<file path="config.mk">
export PLATFORM = ihp-sg13g2
export DESIGN_NAME = pipe_ctrl
export DESIGN_NICKNAME = d
export VERILOG_FILES = /design/src/rtl/pipe_ctrl.sv
export SDC_FILE = /design/constraint.sdc
export NUM_CORES = 1
export LEC_CHECK = 0
export CELL_PAD_IN_SITES_DETAIL_PLACEMENT = 1
export CELL_PAD_IN_SITES_GLOBAL_PLACEMENT = 2
export CORE_UTILIZATION = 33
export CTS_BUF_LIST = sg13g2_buf_4 sg13g2_buf_8 sg13g2_buf_16
export DETAILED_ROUTE_END_ITERATION = 8
export DONT_BUFFER_PORTS = 1
export GPL_ROUTABILITY_DRIVEN = 0
export PLACE_DENSITY = 0.81
export SYNTH_ARGS = -nofsm -noshare
export SYNTH_HDL_FRONTEND = slang
export SYNTH_SLANG_ARGS = --single-unit
export TNS_END_PERCENT = 1
</file>
<file path="constraint.sdc">
create_clock -name clk -period 1.31 [get_ports clk]
set_clock_uncertainty 0.15 [all_clocks]
set_input_delay 0.0655 -clock clk [delete_from_list [all_inputs] [get_ports clk]]
set_output_delay 0.0655 -clock clk [all_outputs]
set_load 0.02 [all_outputs]
</file>
<file path="src/rtl/pipe_ctrl.sv">
// Pipeline hazard controller: load-use, branch mispredict, RET hold, halt.
// Outputs are combinational from state and current stage inputs.
module pipe_ctrl #(
  parameter logic [7:0] RNONE     = 8'h0F,
  parameter int         RET_DEPTH = 3
) (
  input  logic        clk,
  input  logic        rst,
  input  logic [7:0]  d_icode,
  input  logic [7:0]  d_srcA,
  input  logic [7:0]  d_srcB,
  input  logic [7:0]  e_icode,
  input  logic [7:0]  e_dstM,
  input  logic        e_cnd,
  input  logic [7:0]  w_icode,
  output logic        f_stall,
  output logic        d_stall,
  output logic        w_stall,
  output logic        d_bubble,
  output logic        e_bubble,
  output logic        m_bubble,
  output logic        halted,
  output logic [15:0] stall_cnt
);

  localparam logic [7:0] I_HALT   = 8'h00;
  localparam logic [7:0] I_MRMOVL = 8'h05;
  localparam logic [7:0] I_JXX    = 8'h07;
  localparam logic [7:0] I_RET    = 8'h09;
  localparam logic [7:0] I_POPL   = 8'h0B;
  localparam logic [1:0] RET_LAST = 2'(RET_DEPTH - 1);

  typedef enum logic {RUN, HALTED} st_t;

  st_t         st_q, st_d;
  logic [1:0]  ret_cnt_q, ret_cnt_d;
  logic [15:0] stall_cnt_q, stall_cnt_d;

  logic mispredict, load_use, ret_hold;

  always_comb begin
    mispredict = (e_icode == I_JXX) && !e_cnd;
    load_use   = ((e_icode == I_MRMOVL) || (e_icode == I_POPL))
               && (e_dstM != RNONE)
               && ((e_dstM == d_srcA) || (e_dstM == d_srcB));
    ret_hold   = (ret_cnt_q != 2'd0) || (d_icode == I_RET);
  end

  always_comb begin
    f_stall     = 1'b0;
    d_stall     = 1'b0;
    w_stall     = 1'b0;
    d_bubble    = 1'b0;
    e_bubble    = 1'b0;
    m_bubble    = 1'b0;
    halted      = 1'b0;
    st_d        = st_q;
    ret_cnt_d   = ret_cnt_q;
    stall_cnt_d = stall_cnt_q;
    unique case (st_q)
      RUN: begin
        if (mispredict) begin
          d_bubble = 1'b1;
          e_bubble = 1'b1;
          // a RET already past Decode keeps draining
          if (ret_cnt_q != 2'd0) ret_cnt_d = ret_cnt_q - 2'd1;
        end else if (load_use) begin
          f_stall  = 1'b1;
          d_stall  = 1'b1;
          e_bubble = 1'b1;
        end else if (ret_hold) begin
          f_stall  = 1'b1;
          d_bubble = 1'b1;
          ret_cnt_d = (ret_cnt_q == 2'd0) ? RET_LAST
                                          : ret_cnt_q - 2'd1;
        end
        if (w_icode == I_HALT) st_d = HALTED;
        if (f_stall && (stall_cnt_q != 16'hFFFF))
          stall_cnt_d = stall_cnt_q + 16'd1;
      end
      HALTED: begin
        f_stall  = 1'b1;
        d_stall  = 1'b1;
        w_stall  = 1'b1;
        e_bubble = 1'b1;
        m_bubble = 1'b1;
        halted   = 1'b1;
      end
      default: st_d = RUN;
    endcase
  end

  always_ff @(posedge clk or negedge rst) begin
    if (!rst) begin
      st_q        <= RUN;
      ret_cnt_q   <= 2'd0;
      stall_cnt_q <= 16'd0;
    end else begin
      st_q        <= st_d;
      ret_cnt_q   <= ret_cnt_d;
      stall_cnt_q <= stall_cnt_d;
    end
  end

  assign stall_cnt = stall_cnt_q;

endmodule
</file>
==> flow_metrics.tcl, run 1 <==
set metrics [dict create \
    outcome "finished, final reports clean" \
    grt_first_pass_wirelength_um 8452 \
    synth-xor-area-share_pct 19.92 \
    place_inst 159 \
    multi_input_comb_area_sq_um 1250 \
    ys.flop_type "dfrbpq_1" \
    crit_required_ns 1.22 \
    ios 74 \
    regArea_sq_um 938.0 \
    die_area_sq_um 13550 \
    first_global_vias 1195 \
    cp_top_family "simple AND/OR/NAND/NOR gates" \
    via_per_inst 5.935 \
    r2r_setup_slack_ns 0.004 \
    finalCritPeriodShare_pct 99.73 \
    synthesis.instances 135 \
    syn_to_final_growth_pct 24.23 \
    taps 0 \
    synth_area_leader_cell "dfrbpq_1" \
    synth-simple-area-share_pct 28.47 \
    yosys-top-cells-count "dfrbpq_1 (19), xor2_1 (16), xnor2_1 (14)" \
    wl_um 5613 \
    maxCapViolCount 0 \
    hold_violations 0 \
    start_util_pct 33.95 \
    finalPower_w 0.001271 \
    slowest_stage "dfrbpq_1" \
    first_pass_iters 4 \
    syn_nets 186 \
    clock_sinks 19 \
    rsz0062_at_grt "true" \
    htreeDepth 2 \
    cts_root_buf "buf_4" \
    synth_compound_area_share_pct 4.729 \
    vias 1098 \
    r2r_end "stall_cnt[5]" \
    path_class "reg2reg" \
    ir_drop_mv 4.501 \
    insertion_delay_ns 0.19 \
    synth_comb_area_leader "simple AND/OR/NAND/NOR gates" \
    core_sq_um 6439 \
    fin_crit_ns 1.306 \
    drc 0 \
    hp-class "in2reg" \
    cts_tree "done" \
    worst_r2r_startpoint "stall_cnt[7]" \
    synth.area.top_cells "dfrbpq_1 (43%), xor2_1 (11%), xnor2_1 (9.3%)" \
    drive_above_1_share_pct 13.51 \
    syn_area_sq_um 2186 \
    relSlewSlack_pct 88.43 \
    clockBufferDepth 2 \
    wire_per_inst_um 30.34 \
    finalNonFillerCells 185 \
    fillCellCount 469 \
    setup_viol 0 \
    setup_ws_ns 0.003596 \
    min_from "d_icode[3]" \
    antenna_left 0 \
    fmax_mhz 765.5 \
    hold_depth 4 \
    cp-start-kind "flip-flop" \
    synth.most_common_cell "dfrbpq_1" \
    antenna_found_initial 0 \
    maxSlewViolCount 0 \
    worst-path-buf-inv 2 \
    first_iter_violations 52 \
    synth_mux_area_share_pct 0.8299 \
    place_hpwl_um 4618 \
    yosysUniqueCellTypes 24 \
    num-nets-final 235 \
    worstPathArrival_ns 1.21 \
    postSynthAreaPerCell_sq_um 16.20 \
    place_ws_ns -0.05476 \
    overflow 0 \
    fin_util_pct 42.18 \
    p_leak_nw 225.1 \
    cp_max_fo 4 \
    rows 21 \
    fp.dieW_um 116.4 \
    grt_max_degree 20 \
    whs_endpoint "ret_cnt_q[1]" \
    diodes 0 \
    io_buffers 0 \
    grt.total_usage_pct 5.677 \
    chipHeight_um 116.4 \
    path_clk_slew_ns 0.04 \
    yosys_warnings 1 \
    ys_ff_latch 19 \
    drv_fanout 0 \
    end_kind "flip-flop" \
    power_density_nw_per_um2 467.9 \
    cts_made_buffers 5 \
    yosysTopAreaCellShare_pct 42.57 \
    cpPeakStageDelay_ns 0.19 \
    path_cells "nand4_1 > or2_1 > buf_2 > o21ai_1 > buf_2 > nor2_1 > nand4_1 > xnor2_1" \
    worstMarginPinSlew_ns 0.2900 \
    synth-seq-area-share_pct 42.57 \
    reg2reg_depth 8 \
]
==> metal layers <==
| layer | vias up | global-route usage (%) | part of all wire, % | wire, um |
|---|---|---|---|---|
| Metal2 | 494 | 15.33 | 58 | 3246 |
| Metal5 | - | 0 | 0 | 0 |
| Metal3 | 15 | 8.322 | 41 | 2305 |
| Metal1 | 589 | - | - | - |
| Metal4 | 0 | 0 | 1.1 | 61 |
==> logic make-up (layout without fill, tap and decap cells) <==
logic type             Yosys count  in the layout
buffers and inverters           11             61
AO/OA/AOI/OAI                   10             10
AND/OR/NAND/NOR                 64             64
flip-flops                      19             19
XOR/XNOR                        30             30
multiplexers                     1              1
==> placed cells by master, fill, tap and decap left out, types with 5 or more instances in the layout <==
master and instances:
nor2_1 6, dlygate4sd3_1 5, xnor2_1 14, buf_2 7, nor4_2 5, dfrbpq_1 15, nand3_1 9, xor2_1 16
and2_1 6, nand4_1 13, inv_1 7, buf_4 5, buf_1 36
==> cell type report <==
class                           instances  area share (%)
Inverter                                5           1.202
Clock buffer                            5           2.672
Sequential cell                        19           34.54
Timing Repair Buffer                   48           14.96
Multi-Input combinational cell        105           46.03
Clock inverter                          3          0.6012
==> metrics by stage <==
step / hold slack (ns) / area [sq um] / setup TNS, ns
after global routing: 0.03686 / 2716 / -1.119
after detailed placement: 0.02031 / 2370 / -0.3376
final: 0.02983 / 2716 / 0
after CTS: 0.02639 / 2615 / -0.005530
after global placement: 0.02115 / 2370 / -0.06406
after floorplan: 0.01251 / 2194 / -0.4150
==> state kept, by name (all words and copies together), names as in the netlist <==
signal     cells
stall_cnt     16
ret_cnt_q      2
st_q           1
==> worst min-delay path, delay by kind of cell <==
kind | cells | cell delay, ns
muxes | 1 | 0.10
and+or+nand+nor | 3 | 0.17
==> worst max path at each step <==
stage | start | end | slack (ns) | cells past startpoint
after floorplan | stall_cnt[0] | stall_cnt[14] | -0.05 | 6
after global placement | e_icode[6] | stall_cnt[3] | -0.02 | 7
after detailed placement | e_dstM[7] | stall_cnt[1] | -0.05 | 7
after CTS | e_dstM[5] | f_stall | -0.005 | 7
after global routing | stall_cnt[3] | stall_cnt[6] | -0.09 | 8
final | stall_cnt[7] | stall_cnt[5] | 0.004 | 8
==> where the power goes <==
| group | internal (W) | switching [W] |
|---|---|---|
| Sequential | 0.000821 | 0.00000755 |
| Combinational | 0.0000640 | 0.0000949 |
| Clock | 0.000147 | 0.000136 |
| Total | 0.00103 | 0.000238 |
==> timing repair <==
item	4_1_cts	5_1_grt
pin swaps	7	16
setup endpoints to repair	14	18
gates resized for setup	6	7
setup buffers	7	3
cloned	0	0
endpoints found under the hold margin	20	0
hold buffers	5	0
Power figures use the tool's default switching activity.
==> run 2, diff against run 1 <==
--- a/constraint.sdc
+++ b/constraint.sdc
@@ -4,2 +4,2 @@
 set_output_delay 0.0655 -clock clk [all_outputs]
-set_load 0.02 [all_outputs]
+set_load 0.1 [all_outputs]
==> flow_metrics.tcl, run 2 (same netlist as run 1, synthesis figures left out) <==
set metrics [dict create \
    hold_violations 0 \
    p_leak_nw 216.1 \
    ir_drop_mv 4.245 \
    largest_reg_flops 16 \
    dr_wl_metal4_um 11 \
    end_kind "flip-flop" \
    worstMarginPinSlew_ns 0.4785 \
    vias 1124 \
    min_from "d_icode[3]" \
    die_area_sq_um 13550 \
    slowest_stage "dfrbpq_1" \
    cpPeakStageDelay_ns 0.19 \
    via_per_inst 5.916 \
    overflow 0 \
    crit_required_ns 1.21 \
    first_pass_iters 4 \
    first_global_vias 1215 \
    maxSlewViolCount 0 \
    wl_metal2_um 3494 \
    antenna_found_initial 0 \
    core_sq_um 6439 \
    num-nets-final 242 \
    finalCritPeriodShare_pct 97.06 \
    cp_max_fo 3 \
    grt_max_degree 20 \
    relSlewSlack_pct 80.91 \
    maxCapViolCount 0 \
    routed.top_layer "Metal4" \
    startpoint "stall_cnt[2]" \
    finalPower_w 0.001457 \
    taps 0 \
    worstPathArrival_ns 1.17 \
    clock_sinks 19 \
    drive_above_1_share_pct 20.00 \
    cts_root_buf "buf_4" \
    path_cells "nand4_1 > or2_1 > buf_1 > nor2_2 > nand4_1 > xnor2_1" \
    fp.dieW_um 116.4 \
    final_cell_mix "buf_1 (31), xor2_1 (16), dfrbpq_1 (16)" \
    syn_to_final_growth_pct 35.02 \
    drc 0 \
    rows 21 \
    grt_first_pass_wirelength_um 9057 \
    placed_area_sq_um 2600 \
    power_density_nw_per_um2 493.4 \
    path_class "reg2reg" \
    cts_tree "done" \
    fin_crit_ns 1.271 \
    wire_per_inst_um 31.19 \
    cp_top_family "simple AND/OR/NAND/NOR gates" \
    outcome "finished, final reports clean" \
    first_iter_violations 39 \
    setup_viol 0 \
    cts_made_buffers 5 \
    final_area_sq_um 2952 \
    chipHeight_um 116.4 \
    wl_um 5926 \
    clockBufferDepth 2 \
    rsz0062_at_grt "true" \
    place_hpwl_um 4810 \
    hold_slack_ns 0.02865 \
    drv_fanout 0 \
    worst_r2r_startpoint "stall_cnt[2]" \
    grt.total_usage_pct 6.105 \
    diodes 0 \
    htreeDepth 2 \
    antenna_left 0 \
    start_util_pct 33.95 \
    fillCellCount 461 \
    path_clk_slew_ns 0.04 \
    mostFrequentLayoutCell "buf_1" \
    fin_util_pct 45.84 \
    ios 74 \
    hp-class "in2reg" \
    fmax_mhz 786.5 \
    tns_ns 0 \
    cp_common_cell "nand4_1" \
    worst-path-buf-inv 1 \
    insertion_delay_ns 0.19 \
    io_buffers 0 \
    cp-start-kind "flip-flop" \
    routed-wl-metal3_um 2420 \
]
## run 2: worst reg2reg max path, stage by stage, from the launching register on
cell and delay [ns]:
dfrbpq_1 0.19, nand4_1 0.14, or2_1 0.17, buf_1 0.11, nor2_2 0.09, nand4_1 0.14
xnor2_1 0.14
## run 2: repair_timing
action / CTS / global route
gates resized for setup: 10 / 12
endpoints found under the setup margin: 14 / 22
setup buffers: 4 / 3
hold buffers: 5 / 0
pin swaps: 9 / 17
hold endpoints to repair: 20 / 0
## run 2: final timing paths
path | to | slack [ns] | cells after the start
max reg2reg | stall_cnt[9] | 0.04 | 6
min in group asynchronous | stall_cnt[14] | 0.37 | 2
min reg2reg | st_q | 0.16 | 1
max in group asynchronous | stall_cnt[3] | 0.24 | 3
min | ret_cnt_q[1] | 0.03 | 4
max | stall_cnt[9] | 0.04 | 6
## run 2: metrics by stage
step / setup WS (ns) / instances
after detailed placement: -0.07445 / 170
after floorplan: -0.7046 / 135
after global routing: -0.04153 / 190
after CTS: 0.006666 / 184
final: 0.03858 / 190
after global placement: -0.01607 / 170
## run 2: power by group
part | internal (W) | switching, W
Sequential | 0.000820 | 0.00000799
Combinational | 0.000113 | 0.000238
Clock | 0.000142 | 0.000135
Total | 0.00108 | 0.000381
## run 2: final cells by class
type / instances / area [sq um] / area share, %
clock buffers: 5 / 72.58 / 2.459
multi-input cells: 105 / 1252 / 42.41
flip-flops and latches: 19 / 936.2 / 31.71
repair buffers: 55 / 653.2 / 22.13
clock inverters: 1 / 5.443 / 0.1844
inverters: 5 / 32.66 / 1.106
## run 2: metal layers
layer   global-route usage (%)  vias up
Metal5                       0        -
Metal4                       0        0
Metal3                   8.296        4
Metal2                   17.36      512
Metal1                       -      608
==> run 3, diff against run 2 <==
--- a/constraint.sdc
+++ b/constraint.sdc
@@ -4,2 +4,2 @@
 set_output_delay 0.0655 -clock clk [all_outputs]
-set_load 0.1 [all_outputs]
+set_load 0.005 [all_outputs]
==> flow_metrics.tcl, run 3 (same netlist as run 1, synthesis figures left out) <==
set metrics [dict create \
    finalPower_w 0.001248 \
    insertion_delay_ns 0.19 \
    worstPathArrival_ns 1.17 \
    wl_metal2_um 3256 \
    startpoint "stall_cnt[3]" \
    num-nets-final 225 \
    ir_drop_mv 1.547 \
    cpPeakStageDelay_ns 0.19 \
    mostFrequentLayoutCell "buf_1" \
    antenna_left 0 \
    final_cell_mix "buf_1 (29), xor2_1 (16), dfrbpq_1 (16)" \
    power_density_nw_per_um2 474.3 \
    fp.dieW_um 116.4 \
    end_kind "flip-flop" \
    vias 1105 \
    cp-start-kind "flip-flop" \
    crit_required_ns 1.22 \
    switchingPower_w 0.0002190 \
    rows 21 \
    cts_made_buffers 5 \
    htreeDepth 2 \
    largest_reg_flops 16 \
    drv_fanout 0 \
    outcome "finished, final reports clean" \
    path_class "reg2reg" \
    fin_util_pct 40.86 \
    diodes 0 \
    ios 74 \
    setup_viol 0 \
    cts_root_buf "buf_4" \
    comb_power_share_pct 10.7 \
    wire_per_inst_um 32.89 \
    worstMarginPinSlew_ns 0.2332 \
    clockBufferDepth 2 \
    place_hpwl_um 4593 \
    slowest_stage "dfrbpq_2" \
    syn_to_final_growth_pct 20.33 \
    hold_violations 0 \
    grt.total_usage_pct 5.752 \
    drc 0 \
    grt_max_degree 20 \
    start_util_pct 33.95 \
    critical_path.endpoint "stall_cnt[10]" \
    reg2reg_depth 6 \
    relSlewSlack_pct 90.70 \
    dr_wl_metal4_um 77 \
    r2r_end "stall_cnt[10]" \
    taps 0 \
    chipHeight_um 116.4 \
    overflow 0 \
    r2r_setup_slack_ns 0.05 \
    rsz0062_at_grt "true" \
    grt_first_pass_wirelength_um 8532 \
    routed-wl-metal3_um 2422 \
    cts_tree "done" \
    maxSlewViolCount 0 \
    via_per_inst 6.314 \
    cp_max_fo 4 \
    worst-path-buf-inv 1 \
    path_cells "nand4_1 > or2_1 > buf_1 > nor2_2 > nand4_1 > xnor2_1" \
    cp.depth 6 \
    seq_power_share_pct 66.6 \
    antenna_found_initial 0 \
    first_global_vias 1185 \
    p_leak_nw 231.2 \
    maxCapViolCount 0 \
    swShare_pct 17.55 \
    clock_sinks 19 \
    path_clk_slew_ns 0.04 \
    hp-class "in2reg" \
    p_clk_share_pct 22.7 \
    die_area_sq_um 13550 \
    core_sq_um 6439 \
    first_pass_iters 4 \
    drive_above_1_share_pct 10.86 \
    cp_top_family "simple AND/OR/NAND/NOR gates" \
    worst_r2r_startpoint "stall_cnt[3]" \
    fmax_mhz 792.6 \
    first_iter_violations 68 \
    io_buffers 0 \
    wl_um 5755 \
    cp_common_cell "nand4_1" \
    p_int_w 0.001029 \
    fin_crit_ns 1.262 \
    finalCritPeriodShare_pct 96.31 \
]
## run 3: worst min-delay path by stage
stage,end,slack [ns],startpoint,depth (start not counted)
final,ret_cnt_q[1],0.03,d_icode[3],4
after global routing,ret_cnt_q[1],0.05,d_icode[3],4
after CTS,ret_cnt_q[1],0.02,d_icode[3],4
after detailed placement,stall_cnt[12],0.02,rst,0
after global placement,stall_cnt[11],0.02,rst,0
after floorplan,ret_cnt_q[0],0.01,rst,0
## run 3: worst min-delay path: cells and delay by family
| kind | cells | cell delay (ns) |
|---|---|---|
| multiplexers | 1 | 0.10 |
| AND/OR/NAND/NOR | 3 | 0.16 |
## run 3: metrics by stage
step / std cells / setup WS (ns) / TNS, ns / hold WS [ns] / area (sq um)
finish: 175 / 0.04838 / 0 / 0.02716 / 2631
global route: 175 / -0.05604 / -0.3855 / 0.05152 / 2631
CTS: 171 / 0.001676 / 0 / 0.01711 / 2542
detailed placement: 156 / -0.09886 / -0.5378 / 0.02008 / 2348
global placement: 156 / -0.01305 / -0.01305 / 0.02172 / 2348
floorplan: 135 / -0.02803 / -0.2201 / 0.01251 / 2195
## run 3: metal layers
layer,vias up,track usage (%),share of wire (%)
Metal4,0,0,1.3
Metal1,573,-,-
Metal5,-,0,0
Metal2,518,15.29,57
Metal3,14,8.609,42
## run 3: what timing repair did
action	in CTS	in global routing
pin swaps	2	12
hold buffers	5	0
hold endpoints to repair	20	0
setup endpoints to repair	1	17
setup buffers	2	1
gates resized for setup	2	5
## run 3: power groups by stage
stage | combinational [W] | clock, W | sequential (W)
6_report | 0.000133 | 0.000283 | 0.000831
5_1_grt | 0.000150 | 0.000316 | 0.000833
4_1_cts | 0.000126 | 0.000290 | 0.000831
3_5_place_dp | 0.000109 | 0 | 0.000842
3_3_place_gp | 0.000102 | 0 | 0.000841
2_1_floorplan | 0.0000671 | 0 | 0.000848
## run 3: layout make-up
type | instances | area (sq um)
fillers | 474 | 3808
multi-input cells | 105 | 1230
flip-flops and latches | 19 | 936.2
repair buffers | 38 | 342.9
clock buffers | 5 | 72.58
inverters | 5 | 32.66
clock inverters | 3 | 16.33
